## src/rtl/nfc_ram_arb_pkg.sv

```systemverilog
// Shared widths and ECC read-modify-write state encodings for the page buffer RAM arbiter.
package nfc_ram_arb_pkg;

  localparam int RAM_AW_DEF = 13;
  localparam int RAM_DW_DEF = 16;

  typedef enum logic [1:0] {
    ECC_IDLE = 2'b00,
    ECC_RD   = 2'b01,
    ECC_WR   = 2'b10,
    ECC_ACK  = 2'b11
  } ecc_state_e;

endpackage

```

## src/rtl/nfc_ram_arb_ecc_rmw.sv

```systemverilog
// ECC correction read-modify-write sequencer: RD, WR, then a one-cycle ack.
// Each step waits for ecc_gnt, so a MIF-occupied cycle delays it by one cycle.
module nfc_ecc_rmw
  import nfc_ram_arb_pkg::*;
#(
  parameter int RAM_DW = RAM_DW_DEF
) (
  input  logic              clk,
  input  logic              rst_n,
  input  logic              ecc_fix_req,
  input  logic [RAM_DW-1:0] ecc_fix_mask,
  input  logic              ecc_gnt,
  input  logic [RAM_DW-1:0] ram_dout,
  output logic              ecc_rd,
  output logic              ecc_wr,
  output logic              ecc_start,
  output logic [RAM_DW-1:0] ecc_wdat,
  output logic              ecc_fix_ack
);

  ecc_state_e        state_q;
  ecc_state_e        state_d;
  logic              ecc_rd_dly;
  logic [RAM_DW-1:0] fix_buf;

  always_ff @(posedge clk or negedge rst_n) begin
    if (!rst_n) begin
      state_q     <= ECC_IDLE;
      ecc_rd_dly  <= 1'b0;
      fix_buf     <= '0;
      ecc_fix_ack <= 1'b0;
    end else begin
      state_q     <= state_d;
      ecc_rd_dly  <= ecc_rd & ecc_gnt;
      if (ecc_rd_dly) begin
        fix_buf <= ram_dout;
      end
      ecc_fix_ack <= ecc_wr & ecc_gnt;
    end
  end

  always_comb begin
    state_d = state_q;
    ecc_rd  = 1'b0;
    ecc_wr  = 1'b0;
    case (state_q)
      ECC_IDLE: if (ecc_fix_req) state_d = ECC_RD;
      ECC_RD: begin
        ecc_rd = 1'b1;
        if (ecc_gnt) state_d = ECC_WR;
      end
      ECC_WR: begin
        ecc_wr = 1'b1;
        if (ecc_gnt) state_d = ECC_ACK;
      end
      ECC_ACK:  state_d = ECC_IDLE;
      default:  state_d = ECC_IDLE;
    endcase
  end

  // A pending request already outranks the host, before the FSM reaches RD.
  assign ecc_start = (state_q == ECC_IDLE) & ecc_fix_req;

  // Read data is live only in the cycle after the read; a stolen write uses the held copy.
  assign ecc_wdat = (ecc_rd_dly ? ram_dout : fix_buf) ^ ecc_fix_mask;

endmodule

```

## src/rtl/nfc_ram_arb.sv

```systemverilog
// Page buffer RAM arbiter, fixed priority MIF > ECC > host; MIF passes through with zero latency.
// Host acks one cycle after grant; optional host write protection under NFC_RAM_ARB_PROT_EN.
module nfc_ram_arb
  import nfc_ram_arb_pkg::*;
#(
  parameter int RAM_AW = RAM_AW_DEF,
  parameter int RAM_DW = RAM_DW_DEF
) (
  input  logic              clk,
  input  logic              rst_n,
  input  logic              mif_ram_cen,
  input  logic [1:0]        mif_ram_wen,
  input  logic [RAM_AW-1:0] mif_ram_addr,
  input  logic [RAM_DW-1:0] mif_ram_din,
  output logic [RAM_DW-1:0] mif_ram_dout,
  input  logic              ecc_fix_req,
  input  logic [RAM_AW-1:0] ecc_fix_addr,
  input  logic [RAM_DW-1:0] ecc_fix_mask,
  output logic              ecc_fix_ack,
  input  logic              hst_req,
  input  logic              hst_we,
  input  logic [1:0]        hst_be,
  input  logic [RAM_AW-1:0] hst_addr,
  input  logic [RAM_DW-1:0] hst_wdat,
  output logic [RAM_DW-1:0] hst_rdat,
  output logic              hst_ack,
  output logic              hst_err,
  input  logic              nfc_busy,
  output logic              ram_cen,
  output logic [1:0]        ram_wen,
  output logic [RAM_AW-1:0] ram_addr,
  output logic [RAM_DW-1:0] ram_din,
  input  logic [RAM_DW-1:0] ram_dout
);

  logic              mif_gnt;
  logic              ecc_gnt;
  logic              hst_gnt;
  logic              hst_busy;
  logic              hst_blk;
  logic              ecc_rd;
  logic              ecc_wr;
  logic              ecc_start;
  logic [RAM_DW-1:0] ecc_wdat;

  nfc_ecc_rmw #(
    .RAM_DW (RAM_DW)
  ) u_ecc_rmw (
    .clk          (clk),
    .rst_n        (rst_n),
    .ecc_fix_req  (ecc_fix_req),
    .ecc_fix_mask (ecc_fix_mask),
    .ecc_gnt      (ecc_gnt),
    .ram_dout     (ram_dout),
    .ecc_rd       (ecc_rd),
    .ecc_wr       (ecc_wr),
    .ecc_start    (ecc_start),
    .ecc_wdat     (ecc_wdat),
    .ecc_fix_ack  (ecc_fix_ack)
  );

  assign mif_gnt = !mif_ram_cen;
  assign ecc_gnt = !mif_gnt & (ecc_rd | ecc_wr);
  assign hst_gnt = !mif_gnt & !ecc_gnt & !ecc_start & hst_req & !hst_busy;

`ifdef NFC_RAM_ARB_PROT_EN
  // Blocked writes still take a grant slot so they ack at the normal time.
  assign hst_blk = hst_we & nfc_busy;

  always_ff @(posedge clk or negedge rst_n) begin
    if (!rst_n) begin
      hst_err <= 1'b0;
    end else begin
      hst_err <= hst_gnt & hst_blk;
    end
  end
`else
  logic prot_unused;
  assign prot_unused = nfc_busy;
  assign hst_blk     = 1'b0;
  assign hst_err     = 1'b0;
`endif

  always_ff @(posedge clk or negedge rst_n) begin
    if (!rst_n) begin
      hst_busy <= 1'b0;
      hst_ack  <= 1'b0;
    end else begin
      hst_ack <= hst_gnt;
      if (hst_gnt) begin
        hst_busy <= 1'b1;
      end else if (hst_ack) begin
        hst_busy <= 1'b0;
      end
    end
  end

  always_comb begin
    ram_cen  = 1'b1;
    ram_wen  = 2'b11;
    ram_addr = '0;
    ram_din  = '0;
    if (mif_gnt) begin
      ram_cen  = mif_ram_cen;
      ram_wen  = mif_ram_wen;
      ram_addr = mif_ram_addr;
      ram_din  = mif_ram_din;
    end else if (ecc_gnt) begin
      ram_cen  = 1'b0;
      ram_addr = ecc_fix_addr;
      if (ecc_wr) begin
        ram_wen = 2'b00;
        ram_din = ecc_wdat;
      end
    end else if (hst_gnt && !hst_blk) begin
      ram_cen  = 1'b0;
      ram_wen  = hst_we ? ~hst_be : 2'b11;
      ram_addr = hst_addr;
      ram_din  = hst_wdat;
    end
  end

  assign mif_ram_dout = ram_dout;
  assign hst_rdat     = ram_dout;

endmodule

```

## config.mk

```make
export PLATFORM = ihp-sg13g2
export DESIGN_NAME = nfc_ram_arb
export DESIGN_NICKNAME = d
export VERILOG_FILES = /design/src/rtl/nfc_ram_arb_pkg.sv /design/src/rtl/nfc_ram_arb_ecc_rmw.sv /design/src/rtl/nfc_ram_arb.sv
export SDC_FILE = /design/constraint.sdc
export NUM_CORES = 1
export LEC_CHECK = 0
export ABC_AREA = 1
export BUFFER_PORTS_ARGS = -buffer_cell sg13g2_buf_2
export CELL_PAD_IN_SITES_DETAIL_PLACEMENT = 1
export CELL_PAD_IN_SITES_GLOBAL_PLACEMENT = 2
export CORE_MARGIN = 30
export CORE_UTILIZATION = 21
export CTS_CLUSTER_SIZE = 8
export DETAILED_ROUTE_END_ITERATION = 8
export HOLD_SLACK_MARGIN = 0.15
export PLACE_DENSITY = 0.91
export RECOVER_POWER = 25
export SKIP_CTS_REPAIR_TIMING = 1
export SLEW_MARGIN = 10
export SYNTH_ARGS = -nofsm -noshare
export SYNTH_HDL_FRONTEND = slang
export SYNTH_SLANG_ARGS = --single-unit
```

## constraint.sdc

```tcl
create_clock -name clk -period 0.9 [get_ports clk]
set_input_delay 0.045 -clock clk [delete_from_list [all_inputs] [get_ports clk]]
set_output_delay 0.045 -clock clk [all_outputs]
set_load 0.05 [all_outputs]
```

==> results.yml, run 1 <==
drt:
  drc: 0
  dr_total_vias: 2609
  first_iter_violations: 102
  firstDrtPassIters: 4
  metal3_length_um: 6410
  drt-metal2-wl_um: 9790
  wl_metal4_um: 81
  wl_per_cell_um: 31.4
  ant_nets: 0
  wirelength_um: 16300
  vias_per_cell: 5.03
floorplanning:
  tap-cell-count: 0
  rows: 34
  initial_core_util_pct: 21.6
  ios: 181
  die_y_um: 192
  die_width_um: 192
  core_sq_um: 16900
  die-area_sq_um: 36900
timing:
  drv_fanout: 0
  finalClockSkew_ns: 0.00420
  slew_headroom_pct: 90.1
  fmax_mhz: 870
  worst_pin_slew_ns: 0.248
  hold_viol: 0
  rsz0062_at_grt: "yes"
  post-route-min-period_ns: 1.15
  setup_viol: 32
  min_period_over_period_pct: 128
  slew_viol_final: 0
  setup_slack_ns: -0.249
worst_setup_path:
  worstReg2RegEnd: "hst_busy"
  r2r-start: "u_ecc_rmw.state_q[0]"
  crit_type: "flip-flop to output port"
  cp.required_ns: 0.85
  crit_fanout: 8
  worstSetupStartpointType: "flip-flop"
  worstPathArrival_ns: 1.10
  r2r_slack_ns: 0.05
  rr_worst_depth: 8
  worst_setup_path_end_kind: "output port"
global_routing:
  antenna_found_initial: 0
  track_usage_pct: 5.56
  grt_first_pass_wirelength_um: 22000
  globalRoute.totalOverflow: 0
  grt_pass1_vias: 2810
  grt_max_degree: 9
worst_hold_path:
  min_path_cells: 3
  hold_path_class: "primary input to flip-flop"
  hold_start: "ram_dout[5]"
  min_to: "u_ecc_rmw.fix_buf[5]"
logic_synthesis:
  ys_ff_latch: 22
  synth_comb_area_leader: "simple AND/OR/NAND/NOR gates"
  synth_top_flop_cell: "dfrbpq_1"
  synth_simple_gate_area_share_pct: 49.5
  yosys_warnings: 1
  synth_top_area_share_pct: 29.5
  synthXorXnorAreaFrac_pct: 0.397
  syn_area_sq_um: 3660
  netlist_top_cells_count: "nand2_1 (104), nand3_1 (92), buf_1 (36)"
  synth_cell_types: 21
  syn_avg_cell_area_sq_um: 11.4
  muxShareOfSynthArea_pct: 0
  yosys-top-cells-area: "dfrbpq_1 (29%), nand3_1 (23%), nand2_1 (21%)"
  synth.most_common_cell: "nand2_1"
  syn_inst: 320
  synth_compound_area_share_pct: 1.64
  syn-num-nets: 434
  yosysTopAreaCell: "dfrbpq_1"
  seq_area_frac_synth_pct: 29.5
cts:
  cts.sinks: 22
  cts_max_level: 2
  insertion_delay_ns: 0.20
  cts_tree: "built"
  clkTransAtPathRegs_ns: 0.04
  clk_path_buf_depth: 2
  root_buffer: "buf_4"
  cts_buffers: 5
power_and_ir_drop:
  cellLeakagePower_nw: 672
  power.internal_w: 0.00382
  clkPwrFrac_pct: 7.7
  cellPowerDensity_nw_per_um2: 999
  switching_share_pct: 37.4
  peakVddDrop_mv: 11.9
  power_frac_comb_pct: 59.3
  p_sw_w: 0.00229
  power_frac_seq_pct: 33.0
layout:
  num-nets-final: 632
  fillers: 1320
  multi_input_area_sq_um: 1920
  fin_util_pct: 36.2
  area.growth.synth_to_final_pct: 67.3
  stdcell_count: 519
  final_layout_size_suffix_gt1_share_pct: 43.5
  diodes: 0
  seq_area_sq_um: 1080
outcome:
  status: "complete, but fails checks"
  violations: "negative setup slack"
placement:
  gp_congestion: 0.601
  port_buffers: 178
  dp_slack_ns: -0.0909
  dp_hpwl_um: 14100
  post-place-cells: 496
run:
  cap_violations: 0
## stage by stage
step	power, W	TNS (ns)	hold WS (ns)	area [sq um]
2_1_floorplan	0.00392	-1.03	0.142	3690
3_3_place_gp	0.00493	-1.05	0.261	5350
3_5_place_dp	0.00502	-1.64	0.269	5350
4_1_cts	0.00551	-8.94	0.0706	5440
5_1_grt	0.00648	-9.68	0.0513	6120
6_report	0.00611	-6.74	0.0509	6120
## cell usage in the layout, fill, tap and decap left out, drive strengths merged, types with 2 or more instances in the layout
master,count
nand2,118
dlygate4sd3,3
nand3,92
buf,242
a21oi,4
nor2b,2
dfrbpq,22
nor2,4
o21ai,2
inv,27
## cells by family (layout without fill, tap and decap cells)
group	after synthesis	after routing
compound gates	6	6
xor+xnor	1	1
buf+inv	73	272
flops	22	22
other cells	1	1
simple gates	217	217
## worst max-delay path: stages, from the launching register on
cell and delay (ns):
dfrbpq_2 0.23, inv_4 0.03, nand2_2 0.04, nand2_2 0.06, nor2b_2 0.08, buf_8 0.11, buf_8 0.08, nand3_1 0.09
nand3_1 0.08, buf_8 0.10
## routing by layer
layer / share of wire (%) / up-vias / global-route usage, %
Metal5: 0 / - / 0
Metal3: 39 / 16 / 8.14
Metal4: 0.50 / 0 / 0.0847
Metal1: - / 1408 / -
Metal2: 60 / 1185 / 14.7
## worst max-delay path by stage
| stage | startpoint | end | slack [ns] | cells past startpoint |
|---|---|---|---|---|
| floorplan | u_ecc_rmw.state_q[1] | ram_addr[0] | -0.04 | 7 |
| global placement | u_ecc_rmw.state_q[0] | ram_din[1] | -0.07 | 7 |
| detailed placement | u_ecc_rmw.state_q[0] | ram_din[1] | -0.09 | 7 |
| CTS | u_ecc_rmw.state_q[0] | ram_din[1] | -0.32 | 7 |
| global route | u_ecc_rmw.state_q[0] | ram_din[12] | -0.34 | 9 |
| finish | u_ecc_rmw.state_q[0] | ram_din[14] | -0.25 | 9 |
## sequential cells by signal, summed over array words and instances, names as in the netlist
name,flops
u_ecc_rmw.ecc_rd_dly,1
u_ecc_rmw.ecc_fix_ack,1
u_ecc_rmw.fix_buf,16
u_ecc_rmw.state_q,2
hst_busy,1
hst_ack,1
## cell type report
type	instances	area share, %
clock inverters	2	0.178
flip-flops and latches	22	17.7
multi-input cells	224	31.4
repair buffers	239	46.6
clock buffers	6	1.30
inverters	25	2.67
tie cells	1	0.119
## power by group through the flow
stage	combinational [W]	clock, W	sequential (W)
after floorplan	0.00189	0	0.00203
final	0.00362	0.000471	0.00202
after global routing	0.00389	0.000530	0.00205
after detailed placement	0.00298	0	0.00204
after global placement	0.00291	0	0.00202
after CTS	0.00300	0.000494	0.00202
Note: power is estimated with default switching activity, not from simulation.
==> inputs of run 2 (changes only) <==
GPL_TIMING_DRIVEN = 0   (was not set)
TNS_END_PERCENT = 5   (was not set)
==> run 2 against run 1 <==
Compared with the run above:
- the run still ends with negative setup slack unresolved
- largest power group unchanged
- global-route usage rose by 0.44 points
- clock power shrank 5.5%
- first-iteration DRC count down 12%
- fmax down 5.4%
- critical path type unchanged
- register-to-register slack got worse by 0.08 ns
- sequential cell count unchanged
- worst setup slack got worse by 0.065 ns
- sequential share of layout area fell by 0.44 points
- clock skew increased by 0.0011 ns
- final cell count rose by 4.2%
- hold slack improved by 0.011 ns
- count of clock-buffer cells in the layout fell by 1
==> results.yml, run 2 (same netlist as run 1, synthesis figures left out) <==
layout:
  largest_register_ffs: 16
  stdcell_count: 541
  seq_area_sq_um: 1080
  area.growth.synth_to_final_pct: 71.6
  largest_register: "u_ecc_rmw.fix_buf"
  num-nets-final: 655
  layout_commonest_cell: "buf_2"
  diodes: 0
  final_layout_size_suffix_gt1_share_pct: 41.2
  top_regs: "u_ecc_rmw.fix_buf x16, u_ecc_rmw.state_q x2"
  fillers: 1318
  fin_util_pct: 37.1
  multi_input_area_sq_um: 1910
  final_cell_mix: "buf_2 (132), nand2_1 (99), nand3_1 (92), buf_1 (74), buf_8 (36)"
cts:
  insertion_delay_ns: 0.20
  cts_tree: "built"
  cts_buffers: 5
  cts.sinks: 22
  root_buffer: "buf_4"
  clkTransAtPathRegs_ns: 0.05
  cts_max_level: 2
  clk_path_buf_depth: 2
floorplanning:
  die-area_sq_um: 36900
  die_width_um: 192
  ios: 181
  core_sq_um: 16900
  rows: 34
  initial_core_util_pct: 21.6
  die_y_um: 192
  tap-cell-count: 0
drt:
  dr_total_vias: 2684
  wl_metal4_um: 20
  ant_nets: 0
  wirelength_um: 17400
  metal3_length_um: 8280
  wl_per_cell_um: 32.2
  vias_per_cell: 4.96
  firstDrtPassIters: 4
  first_iter_violations: 90
  drt-metal2-wl_um: 9110
  drc: 0
timing:
  slew_viol_final: 0
  hold_viol: 0
  fmax_mhz: 824
  slew_headroom_pct: 89.9
  setup_viol: 34
  drv_fanout: 0
  setup_slack_ns: -0.314
  min_period_over_period_pct: 135
  post-route-min-period_ns: 1.21
  finalClockSkew_ns: 0.00533
  worst_pin_slew_ns: 0.252
  rsz0062_at_grt: "yes"
run:
  cap_violations: 0
power_and_ir_drop:
  p_total_w: 0.00604
  peakVddDrop_mv: 15.5
  cellPowerDensity_nw_per_um2: 962
  cellLeakagePower_nw: 663
global_routing:
  track_usage_pct: 6.00
  grt_max_degree: 9
  antenna_found_initial: 0
  grt_first_pass_wirelength_um: 23500
  grt_pass1_vias: 2901
  globalRoute.totalOverflow: 0
worst_setup_path:
  cp.required_ns: 0.85
  crit_type: "flip-flop to output port"
  crit_fanout: 8
  timing.critical_path.slowest_cell_delay_ns: 0.22
  worstPathArrival_ns: 1.17
  cp_top_family: "buffers and inverters"
  crit_path_start: "u_ecc_rmw.state_q[1]"
  crit_chain: "inv_4, nand2_1, nor2b_2, buf_8, buf_16, buf_16, nand3_1, nand3_1, buf_8"
  cp_num_buf_inv: 5
  worst_setup_path_end_kind: "output port"
  critPathSlowestCell: "dfrbpq_2"
  worstSetupStartpointType: "flip-flop"
  r2r-start: "u_ecc_rmw.state_q[0]"
outcome:
  status: "complete, but fails checks"
  violations: "negative setup slack"
placement:
  post-place-cells: 515
  dp_slack_ns: -0.391
  dp_hpwl_um: 15300
  gp_congestion: 0.621
  port_buffers: 178
worst_hold_path:
  hold_start: "ram_dout[14]"
  hold_path_class: "primary input to flip-flop"
[run 2: cell count changes in the layout (fill, tap and decap cells not counted), sizes merged]
cell / previous run / this run
buf: 242 / 265
dlygate4sd3: 3 / 2
[run 2: final timing paths]
path,end,slack (ns),cells past startpoint
min in group asynchronous,u_ecc_rmw.fix_buf[5],0.15,2
max reg2reg,hst_busy,-0.03,10
min,u_ecc_rmw.fix_buf[14],0.06,3
max,ram_addr[5],-0.31,9
min reg2reg,hst_busy,0.28,1
max in group asynchronous,u_ecc_rmw.fix_buf[3],0.43,3
[run 2: final cells by class]
cell class / instances / share of cell area [%]
timing repair buffer: 214 / 39.5
multi-input combinational: 224 / 30.4
sequential: 22 / 17.2
buffer: 48 / 8.79
inverter: 25 / 2.60
clock buffer: 5 / 1.16
clock inverter: 2 / 0.173
tie: 1 / 0.116
[run 2: worst min-delay path: cells and delay by family]
family / cells / cell delay (ns)
buffers and inverters: 1 / 0.06
AND/OR/NAND/NOR: 2 / 0.11
[run 2: where the power goes]
group | total (W) | switching, W | internal (W)
Combinational | 0.00359 | 0.00192 | 0.00167
Clock | 0.000445 | 0.000232 | 0.000212
Sequential | 0.00201 | 0.000124 | 0.00188
[run 2: stage by stage]
step / TNS, ns / cell area, sq um / hold slack, ns
final: -7.97 / 6280 / 0.0619
after global routing: -11.00 / 6280 / 0.0536
after CTS: -17.52 / 5480 / 0.0554
after detailed placement: -9.58 / 5400 / 0.265
after global placement: -3.15 / 5280 / 0.256
after floorplan: -2.01 / 3660 / 0.142
[run 2: layer usage]
layer / vias to the layer above / part of all wire (%) / track usage [%]
Metal5: - / 0 / 0
Metal4: 0 / 0.11 / 0
Metal1: 1453 / - / -
Metal3: 6 / 48 / 10.3
Metal2: 1225 / 52 / 14.0
